## src/rtl/mux_varredura_ctrl.sv

```systemverilog
// Loopback scan controller for the 4:1 mux: drives D, steps S with DWELL
// cycles per position, rebuilds the word from Y and flags any difference.
module mux_varredura_ctrl #(
    parameter int unsigned DWELL = 20
) (
    input  logic       clk,
    input  logic       rst,
    input  logic       in_valid,
    input  logic [3:0] in_data,
    output logic       in_ready,
    output logic [3:0] D,
    output logic [1:0] S,
    input  logic       Y,
    output logic       busy,
    output logic       out_valid,
    output logic [3:0] out_data,
    output logic       erro
);

    typedef enum logic [1:0] {
        OCIOSO,
        VARRE,
        FIM
    } state_t;

    localparam logic [7:0] LAST = 8'(DWELL - 1);

    state_t     state, state_n;
    logic [3:0] d_n;
    logic [1:0] s_n;
    logic [7:0] cnt, cnt_n;
    logic [3:0] captura, cap_n;

    always_ff @(posedge clk) begin
        if (rst) begin
            state   <= OCIOSO;
            D       <= 4'd0;
            S       <= 2'd0;
            cnt     <= 8'd0;
            captura <= 4'd0;
        end else begin
            state   <= state_n;
            D       <= d_n;
            S       <= s_n;
            cnt     <= cnt_n;
            captura <= cap_n;
        end
    end

    always_comb begin
        state_n = state;
        d_n     = D;
        s_n     = S;
        cnt_n   = cnt;
        cap_n   = captura;
        unique case (state)
            OCIOSO: begin
                if (in_valid) begin
                    d_n     = in_data;
                    s_n     = 2'd0;
                    cnt_n   = 8'd0;
                    cap_n   = 4'd0;
                    state_n = VARRE;
                end
            end
            VARRE: begin
                // Y is sampled in the last cycle of each dwell window
                if (cnt == LAST) begin
                    cap_n[S] = Y;
                    cnt_n    = 8'd0;
                    if (S == 2'd3) begin
                        state_n = FIM;
                    end else begin
                        s_n = S + 2'd1;
                    end
                end else begin
                    cnt_n = cnt + 8'd1;
                end
            end
            FIM: begin
                state_n = OCIOSO;
            end
            default: begin
                state_n = OCIOSO;
            end
        endcase
    end

    assign in_ready  = (state == OCIOSO) && !rst;
    assign busy      = (state != OCIOSO);
    assign out_valid = (state == FIM);
    assign out_data  = captura;
    assign erro      = (state == FIM) && (captura != D);

endmodule

```

## config.mk

```make
export PLATFORM = ihp-sg13g2
export DESIGN_NAME = mux_varredura_ctrl
export DESIGN_NICKNAME = d
export VERILOG_FILES = /design/src/rtl/mux_varredura_ctrl.sv
export SDC_FILE = /design/constraint.sdc
export NUM_CORES = 1
export LEC_CHECK = 0
export BUFFER_PORTS_ARGS = -buffer_cell sg13g2_buf_2
export CORE_ASPECT_RATIO = 0.75
export CORE_MARGIN = 20
export CORE_UTILIZATION = 30
export DETAILED_ROUTE_END_ITERATION = 7
export GPL_ROUTABILITY_DRIVEN = 0
export GPL_TIMING_DRIVEN = 0
export PLACE_DENSITY = 0.59
export SLEW_MARGIN = 20
export SYNTH_ARGS = -nofsm -noshare
export SYNTH_HDL_FRONTEND = slang
export SYNTH_SLANG_ARGS = --single-unit
```

## constraint.sdc

```tcl
create_clock -name clk -period 1 [get_ports clk]
set_input_delay 0.2 -clock clk [delete_from_list [all_inputs] [get_ports clk]]
set_output_delay 0.2 -clock clk [all_outputs]
set_load 0.02 [all_outputs]
```

==> summary.md, run 1 <==
| Metric | Value |
|---|---|
| Status | `finished, violations left` |
| Violated checks | `setup timing` |
| CP max stage cell | `dfrbpq_2` |
| CTS max path bufs | `2` |
| Main combinational cell family by area after synthesis | `simple AND/OR/NAND/NOR gates` |
| Leading area contributor after synthesis | `dfrbpq_1` |
| Top_reg_cell synth | `dfrbpq_1` |
| Final Hold Viols | `0` |
| Core area | `6015 um^2` |
| Residual DRC | `0` |
| YS warnings | `1` |
| Fmax | `998.7 MHz` |
| Num CTS Buffers | `5` |
| Core Util, Final | `44.95%` |
| Crit-path cells | `xnor2_1 -> nand4_1 -> and2_1 -> buf_8` |
| Worst-skew pair later-pin latency | `0.19 ns` |
| Sequential-to-total area share from yosys stat | `49.23%` |
| Instance count on the critical path | `4` |
| Synth-to-layout area growth | `35.83%` |
| Pin count of the biggest net entering global routing | `9` |
| Setup slack after layout | `-0.001269 ns` |
| Number of global-route vias before repair | `1059` |
| Share of cells above drive strength 1 | `32.29%` |
| WP data required | `0.80 ns` |
| I/O pin total | `22` |
| Initial antenna violation count | `0` |
| CTS sink count | `20` |
| FF-to-FF path depth | `5` |
| Nets | `202` |
| Maximum VDD drop | `6.143 mV` |
| Max cap viols | `0` |
| Final period util | `100.1%` |
| DR vias | `1036` |
| Port bufs | `21` |
| Simple-gate area share of the yosys netlist | `29.26%` |
| Number of H-tree branching levels | `2` |
| Grt ovf | `0` |
| Most common cell after layout, fill and taps aside | `buf_2` |
| Tap cells | `0` |
| R2R Setup Slk | `0.04 ns` |
| Multi-input gate area in the final layout | `987.0 um^2` |
| Via/cell ratio | `5.396` |
| Final setup violation count | `1` |
| Post-synthesis compound-gate area fraction | `10.03%` |
| RSZ-0062 raised after global routing | `yes` |
| Xor-xnor portion of the synthesized cell area | `4.376%` |
| CP peak stage delay | `0.19 ns` |
| Post-Syn Area | `1990 um^2` |
| Crit. End Element | `primary output` |
| Worst Path Buf+Inv | `1` |
| Pleak | `216.5 nW` |
| Register area | `1005 um^2` |
| Pwr Density | `600.6 nW/um^2` |
| Filler cells | `385` |
| Hold Path Class | `primary input to register` |
| CP Max Fanout | `2` |
| Mux contribution to synthesized area | `1.823%` |
| Dpl ws | `-0.2055 ns` |
| Root Driver | `buf_4` |
| Post-detailed-route wirelength per cell | `22.30 um` |
| CTS tree | `done` |
| #FFs+latches synth | `20` |
| Reg2reg end | `S[0]` |
| Routed Antenna Nets | `0` |
| Startpoint type of the worst setup path | `register` |
| Worst R2R Start | `cnt[2]` |
| GRT Overall Usage | `4.041%` |
| Starting DRT DRC Count | `44` |
| Synth unique cells | `26` |
| Hold Slack | `0.1800 ns` |
| Die span in x | `134.1 um` |
| Initial DRT Pass Iterations | `4` |
| Synth Area per Inst | `15.67 um^2` |
| Worst-margin pin slew | `0.2916 ns` |
| Max-fanout violation count | `0` |
| First-pass GRT wire length | `6588 um` |
| Crit path max-delay family | `simple AND/OR/NAND/NOR gates` |
| Clock transition at path regs | `0.04 ns` |
| Synth area leaders | `dfrbpq_1 (49%), nand2_1 (6.2%), a21oi_1 (5.0%)` |
| Clock skew | `0.001072 ns` |
| Total Wirelength | `4282 um` |
| Starting Density | `33.09%` |
| Worst Setup EP | `erro` |
| Relative slew margins | `88.37%` |
| Fin crit period | `1.001 ns` |
| CP Launch Point | `D[0]` |
| Height of the die | `110.5 um` |
| Kind of critical path | `register to primary output` |
| # diodes | `0` |
| Most frequent cells in the layout | `buf_2 (22), tiehi (20), buf_1 (17), nand2_1 (17), dfrbpq_2 (14)` |
| Site Rows | `17` |
| Hold_buf cts | `0` |
| Yosys top cell area share | `49.23%` |
| Slew Limit Fails | `0` |
| Syn Inst Count | `127` |
| Detail Placement HPWL | `3172 um` |
| Crit path DAT | `0.80 ns` |
| Die Area | `14820 um^2` |
routing by layer:
metal   vias up  wire length, um  track usage, %
Metal1      565                -               -
Metal4        0               53               0
Metal5        -                0               0
Metal2      459             2487           10.34
Metal3       12             1741           6.298
power breakdown:
| part | internal, mW | switching, mW |
|---|---|---|
| clock | 0.184 | 0.172 |
| sequential | 1.11 | 0.0148 |
| combinational | 0.0548 | 0.0864 |
worst register-to-register path: stages (launching register included):
cell and delay (ns):
dfrbpq_2 0.21, nor4_2 0.16, nand3_1 0.11, buf_4 0.11, a21o_1 0.11, a221oi_1 0.13
kinds of logic after synthesis:
kind of cell,Yosys count
other,1
AO/OA/AOI/OAI,21
AND/OR/NAND/NOR,63
buffers and inverters,14
multiplexers,2
XOR/XNOR,6
flip-flops,20
cells in the mapped netlist (2+ instances only):
library cell  number
and3_1             2
xnor2_1            6
dfrbpq_1          20
nor2_1             9
buf_1              2
nor3_1             7
a21oi_1           11
nor2b_1            2
nand4_1            7
inv_1             10
and2_1             5
nand2b_1           2
nor4_1             6
o21ai_1            8
nand2_1           17
mux2_1             2
buf_4              2
worst min path at each step:
stage | slack, ns | endpoint | cells after the start | from
4_1_cts | 0.17 | D[0] | 3 | in_data[0]
5_1_grt | 0.17 | D[2] | 3 | in_data[2]
6_report | 0.18 | D[2] | 3 | in_data[2]
3_3_place_gp | 0.31 | D[2] | 2 | D[2]
2_1_floorplan | 0.30 | cnt[3] | 2 | cnt[3]
3_5_place_dp | 0.31 | D[2] | 2 | D[2]
layout make-up:
cell class | count | area share, %
sequential | 20 | 37.18
buffer | 4 | 1.611
inverter | 10 | 2.081
clock buffer | 5 | 2.685
timing repair buffer | 41 | 14.56
multi-input combinational | 92 | 36.51
tie | 20 | 5.369
state kept, by name (all words and copies together) (netlist names):
| signal | count |
|---|---|
| D | 4 |
| S | 2 |
| cnt | 8 |
| out_data | 4 |
| state | 2 |
per-stage QoR:
step / TNS [ns] / cells / area, um^2 / power [mW]
final: -0.001269 / 192 / 2703 / 1.624
after global routing: -0.1013 / 192 / 2703 / 1.687
after CTS: -0.01017 / 187 / 2569 / 1.625
after detailed placement: -1.201 / 170 / 2341 / 1.255
after global placement: -0.2806 / 167 / 2319 / 1.251
after floorplan: 0 / 146 / 2128 / 1.206
timing repair:
action,in CTS,in global routing
pin swaps,6,8
setup buffers,12,5
setup endpoints to repair,12,9
resized for setup,20,15
Note: power is estimated with default switching activity, not from simulation.
==> run 2: changes to the inputs <==
--- a/config.mk
+++ b/config.mk
@@ -12,7 +12,6 @@
 export DETAILED_ROUTE_END_ITERATION = 7
 export GPL_ROUTABILITY_DRIVEN = 0
 export GPL_TIMING_DRIVEN = 0
-export PLACE_DENSITY = 0.59
 export SLEW_MARGIN = 20
 export SYNTH_ARGS = -nofsm -noshare
 export SYNTH_HDL_FRONTEND = slang
==> run 2 against run 1 <==
Against the previous run:
- the run now ends clean
- non-clock buffer count down 3
- clock skew up 0.00083 ns
- fmax up 1.2%
- combinational power down 4%
- clock power down 2%
- critical path depth unchanged
- via count down 0.87%
- count of clock-buffer cells in the layout unchanged
- largest cell class unchanged
==> summary.md, run 2 (same netlist as run 1, synthesis figures left out) <==
| Metric | Value |
|---|---|
| WP data required | `0.80 ns (about the same)` |
| Pwr Density | `611.9 nW/um^2 (+1.9%)` |
| Starting Density | `33.09% (unchanged)` |
| Max cap viols | `0 (unchanged)` |
| Initial antenna violation count | `0 (unchanged)` |
| Startpoint type of the worst setup path | `register` |
| Post-detailed-route wirelength per cell | `21.87 um (-1.9%)` |
| Routed Antenna Nets | `0 (unchanged)` |
| RSZ-0062 raised after global routing | `yes` |
| Tap cells | `0 (unchanged)` |
| GRT Overall Usage | `3.986% (-0.055 points)` |
| Biggest register | `cnt` |
| Final setup violation count | `0 (-1)` |
| CTS tree | `done` |
| Port bufs | `21 (unchanged)` |
| Starting DRT DRC Count | `30 (-32%)` |
| Share of cells above drive strength 1 | `31.75% (-0.55 points)` |
| Crit path DAT | `0.79 ns (about the same)` |
| Multi-input gate area in the final layout | `961.6 um^2 (-2.6%)` |
| Root Driver | `buf_4` |
| First-pass GRT wire length | `6508 um (-1.2%)` |
| I/O pin total | `22 (unchanged)` |
| Most common cell after layout, fill and taps aside | `buf_2` |
| Die span in x | `134.1 um (unchanged)` |
| Final period util | `98.95% (-1.2 points)` |
| Layout Cells excl Fill | `189 (-1.6%)` |
| Die Area | `14820 um^2 (unchanged)` |
| Initial DRT Pass Iterations | `4 (unchanged)` |
| Pleak | `217.2 nW (+0.30%)` |
| Crit. End Element | `primary output` |
| Synth-to-layout area growth | `32.36%` |
| Max-fanout violation count | `0 (unchanged)` |
| Grt ovf | `0 (unchanged)` |
| Most frequent cells in the layout | `buf_2 (23), tiehi (20), nand2_1 (17)` |
| CP Max Fanout | `2 (unchanged)` |
| Core area | `6015 um^2 (unchanged)` |
| Num CTS Buffers | `5 (unchanged)` |
| Register area | `1007 um^2 (+0.18%)` |
| Number of global-route vias before repair | `1125 (+6.2%)` |
| Largest register FFs | `8 (unchanged)` |
| Pwr Total | `1.612 mW (-0.72%)` |
| Status | `finished clean` |
| TNS Setup | `0 ns (+0.001269 ns)` |
| Detail Placement HPWL | `3176 um (+0.14%)` |
| Via/cell ratio | `5.434 (+0.70%)` |
| Clock transition at path regs | `0.04 ns (about the same)` |
| Kind of critical path | `register to primary output` |
| Residual DRC | `0 (unchanged)` |
| DR vias | `1027 (-0.87%)` |
| Placed Cells | `170 (unchanged)` |
| Relative slew margins | `89.10% (+0.73 points)` |
| Height of the die | `110.5 um (unchanged)` |
| Filler cells | `395 (+2.6%)` |
| Hold Slack | `0.1796 ns (-0.0003840 ns)` |
| Slew Limit Fails | `0 (unchanged)` |
| Hold Path Class | `primary input to register` |
| Site Rows | `17 (unchanged)` |
| Routed length on Metal2 | `2126 um (-15%)` |
| WL Metal3 | `1981 um (+14%)` |
| Clock skew | `0.001898 ns (+0.0008259 ns)` |
| Worst-skew pair later-pin latency | `0.19 ns (about the same)` |
| Fmax | `1011 MHz (+1.2%)` |
| CTS max path bufs | `2 (unchanged)` |
| WL Metal4 | `25 um (-53%)` |
| Pin count of the biggest net entering global routing | `9 (unchanged)` |
| Number of H-tree branching levels | `2 (unchanged)` |
| Final Hold Viols | `0 (unchanged)` |
| CTS sink count | `20 (unchanged)` |
| # diodes | `0 (unchanged)` |
| Maximum VDD drop | `7.540 mV (+23%)` |
| Nets | `199 (-1.5%)` |
| Fin crit period | `0.9895 ns (-0.01182 ns)` |
| Hold_buf cts | `0 (unchanged)` |
| Worst-margin pin slew | `0.2733 ns (-0.01826 ns)` |
| Total Wirelength | `4133 um (-3.5%)` |
run 2: final timing paths:
check	start	endpoint	slack [ns]	depth (start not counted)
worst min register to register	D[1]	D[1]	0.32	2
worst max register to register	state[1]	out_data[2]	0.05	6
worst max-delay path	out_data[0]	erro	0.01	4
worst min-delay path	in_data[2]	D[2]	0.18	3
run 2: metal layers:
metal	global-route usage [%]	part of all wire, %	vias to the layer above
Metal5	0	0	-
Metal4	0	0.60	0
Metal1	-	-	560
Metal2	8.758	51	457
Metal3	7.316	48	10
run 2: final cells by class:
type	count	share of cell area, %
Sequential cell	20	38.22
Clock buffer	5	2.755
Tie cell	20	5.510
Multi-Input combinational cell	92	36.50
Inverter	10	2.135
Timing Repair Buffer	38	13.22
Buffer	4	1.653
run 2: worst max-delay path, stage by stage (launching register included):
cell	delay [ns]
dfrbpq_2	0.19
xnor2_1	0.09
nand4_1	0.13
and2_1	0.12
buf_8	0.08
run 2: timing repair:
item | CTS | global route
setup buffers | 9 | 5
endpoints found under the hold margin | 0 | 0
resized for setup | 18 | 12
endpoints found under the setup margin | 13 | 11
pin swaps | 5 | 6
run 2: power by group:
part	total [mW]	switching (mW)	internal [mW]
Sequential	1.13	0.0152	1.11
Combinational	0.135	0.0827	0.0518
Clock	0.350	0.166	0.183
run 2: stage by stage:
step,utilization [%],cell area (um^2),setup slack (ns)
finish,43.80,2635,0.01055
CTS,42.20,2538,0.00006634
global placement,38.55,2319,-0.06765
global route,43.80,2635,-0.05004
detailed placement,38.91,2341,-0.1872
floorplan,-,2128,0.08834
==> run 3: changes to the inputs <==
--- a/config.mk
+++ b/config.mk
@@ -6,12 +6,12 @@
 export NUM_CORES = 1
 export LEC_CHECK = 0
 export BUFFER_PORTS_ARGS = -buffer_cell sg13g2_buf_2
-export CORE_ASPECT_RATIO = 0.75
 export CORE_MARGIN = 20
-export CORE_UTILIZATION = 30
+export CORE_UTILIZATION = 50
 export DETAILED_ROUTE_END_ITERATION = 7
 export GPL_ROUTABILITY_DRIVEN = 0
 export GPL_TIMING_DRIVEN = 0
+export PLACE_DENSITY = 0.77
 export SLEW_MARGIN = 20
 export SYNTH_ARGS = -nofsm -noshare
 export SYNTH_HDL_FRONTEND = slang
==> constraint.sdc (replaced) <==
create_clock -name clk -period 0.9 [get_ports clk]
set_input_delay 0.18 -clock clk [delete_from_list [all_inputs] [get_ports clk]]
set_output_delay 0.18 -clock clk [all_outputs]
set_load 0.02 [all_outputs]
==> run 3 against run 2 <==
Against the previous run:
- the run now ends with setup timing unresolved
- sequential cell count stayed put
- non-clock buffer count is 6 higher
- global-route usage rose by 1.6 points
- count of clock-buffer cells in the layout stayed put
==> summary.md, run 3 (same netlist as run 1, synthesis figures left out) <==
| Metric | Value |
|---|---|
| # diodes | `0 (unchanged)` |
| Hold Path Class | `primary input to register` |
| Height of the die | `103.1 um (-6.7%)` |
| Most frequent cells in the layout | `buf_2 (27), tiehi (20), buf_1 (16), nand2_1 (16), dfrbpq_2 (15)` |
| Clock skew | `0.007988 ns (+0.006090 ns)` |
| Routed length on Metal2 | `2121 um (-0.24%)` |
| Reg power frac | `72.8% (+2.9 points)` |
| Initial DRT Pass Iterations | `4 (unchanged)` |
| Grt ovf | `0 (unchanged)` |
| CP max stage cell | `dfrbpq_2` |
| Nets | `205 (+3.0%)` |
| Max cap viols | `0 (unchanged)` |
| Multi-input gate area in the final layout | `1007 um^2 (+4.7%)` |
| Tap cells | `0 (unchanged)` |
| WL Metal3 | `1883 um (-4.9%)` |
| Die span in x | `103.1 um (-23%)` |
| CTS max path bufs | `2 (unchanged)` |
| Site Rows | `15 (-2)` |
| Number of global-route vias before repair | `1092 (-2.9%)` |
| Root Driver | `buf_2` |
| Die Area | `10630 um^2 (-28%)` |
| Number of H-tree branching levels | `2 (unchanged)` |
| CP Max Fanout | `3 (+1)` |
| Residual DRC | `0 (unchanged)` |
| Filler cells | `153 (-61%)` |
| Depth of the worst hold-timing path | `3 (unchanged)` |
| Relative slew margins | `89.71% (+0.61 points)` |
| Routed Antenna Nets | `0 (unchanged)` |
| Synth-to-layout area growth | `38.65%` |
| Net Sw Frac | `17.65% (+1.3 points)` |
| Max-fanout violation count | `0 (unchanged)` |
| Via/cell ratio | `5.790 (+6.5%)` |
| Crit-path cells | `nor4_2 -> nand3_1 -> buf_4 -> a21o_1 -> a221oi_1` |
| Clock power frac | `17.3% (-4.4 points)` |
| Biggest register | `cnt` |
| Register area | `1007 um^2 (unchanged)` |
| Share of cells above drive strength 1 | `36.92% (+5.2 points)` |
| Worst Path Buf+Inv | `1 (unchanged)` |
| Fin crit period | `1.033 ns` |
| Largest register FFs | `8 (unchanged)` |
| Uppermost layer routed | `Metal4` |
| WP data required | `0.94 ns (+0.14 ns)` |
| Crit path max-delay family | `simple AND/OR/NAND/NOR gates` |
| CTS tree | `done` |
| Startpoint type of the worst setup path | `register` |
| FF-to-FF path depth | `5 (-1)` |
| Crit path DAT | `1.07 ns (+0.28 ns)` |
| Initial antenna violation count | `0 (unchanged)` |
| Slew Limit Fails | `0 (unchanged)` |
| Final setup violation count | `13 (+13)` |
| Maximum VDD drop | `4.125 mV (-45%)` |
| Violated checks | `setup timing` |
| CTS sink count | `20 (unchanged)` |
| GRT Overall Usage | `5.537% (+1.6 points)` |
| Num CTS Buffers | `5 (unchanged)` |
| Post-detailed-route wirelength per cell | `21.42 um (-2.1%)` |
| TNS Setup | `-0.8846 ns (-0.8846 ns)` |
| Switching Power | `302.1 uW (+14%)` |
| Total Wirelength | `4176 um (+1.0%)` |
| Worst-margin pin slew | `0.2580 ns (-0.01533 ns)` |
| Crit. End Element | `register` |
| Pwr Density | `620.1 nW/um^2 (+1.3%)` |
| Fmax | `968.0 MHz` |
| Worst-skew pair later-pin latency | `0.20 ns (about the same)` |
| Core area | `3565 um^2 (-41%)` |
| Starting Density | `55.83% (+23 points)` |
| Kind of critical path | `register to register` |
| Final period util | `114.8%` |
| Instance count on the critical path | `5 (+1)` |
| Core Util, Final | `77.40% (+34 points)` |
| I/O pin total | `22 (unchanged)` |
| Port bufs | `21 (unchanged)` |
| CP peak stage delay | `0.20 ns (about the same)` |
| Starting DRT DRC Count | `77 (+160%)` |
| Status | `finished, violations left` |
| Detail Placement HPWL | `2931 um (-7.7%)` |
| Pleak | `68.70 nW (-68%)` |
| Pin count of the biggest net entering global routing | `9 (unchanged)` |
| WL Metal4 | `171 um (+580%)` |
| DR vias | `1129 (+9.9%)` |
| First-pass GRT wire length | `6494 um (-0.22%)` |
| Internal Power | `1.409 mW (+4.6%)` |
| Final Hold Viols | `0 (unchanged)` |
| Most common cell after layout, fill and taps aside | `buf_2` |
| Combinational Power Share | `9.9% (+1.6 points)` |
| Clock transition at path regs | `0.06 ns (+0.02 ns)` |
| RSZ-0062 raised after global routing | `yes` |
| Setup slack after layout | `-0.1330 ns (-0.1436 ns)` |
run 3: power by group through the flow:
stage | clock [mW] | sequential, mW | combinational [mW]
floorplan | 0 | 1.26 | 0.0771
global placement | 0 | 1.26 | 0.129
detailed placement | 0 | 1.26 | 0.135
CTS | 0.303 | 1.24 | 0.145
global route | 0.331 | 1.25 | 0.182
finish | 0.297 | 1.25 | 0.169
run 3: per-stage QoR:
step	hold WS [ns]	setup WS (ns)	cell area, um^2	std cells	power, mW
3_3_place_gp	0.3134	-0.1220	2322	167	1.386
4_1_cts	0.1417	-0.09987	2618	191	1.692
6_report	0.1480	-0.1330	2760	195	1.711
2_1_floorplan	0.2858	-0.001856	2132	146	1.340
3_5_place_dp	0.3123	-0.3102	2344	170	1.394
5_1_grt	0.1386	-0.2242	2760	195	1.759
run 3: final timing paths:
path | startpoint | end | slack [ns]
setup / recovery | cnt[2] | S[0] | -0.13
hold / removal | in_data[1] | D[1] | 0.15
setup reg to reg | cnt[2] | S[0] | -0.13
hold reg to reg | D[2] | D[2] | 0.33
run 3: what timing repair did:
action                     4_1_cts  5_1_grt
setup endpoints to repair       19       18
gates resized for setup         28       18
setup buffers                   16        5
pin swaps                       13        7
hold buffers                     0        0
run 3: worst min-delay path, cell delays in order:
cell     delay, ns
buf_2         0.06
nand2_1       0.03
a21oi_1       0.05
run 3: layer usage:
metal,GRT usage [%],vias up
Metal1,-,577
Metal2,14.00,512
Metal3,8.814,40
Metal4,0,0
Metal5,0,-
run 3: cell type report:
type | instances | area share (%)
Multi-Input combinational cell | 92 | 36.49
Timing Repair Buffer | 44 | 16.37
Tie cell | 20 | 5.260
Inverter | 10 | 2.104
Buffer | 4 | 1.644
Sequential cell | 20 | 36.49
Clock buffer | 5 | 1.644
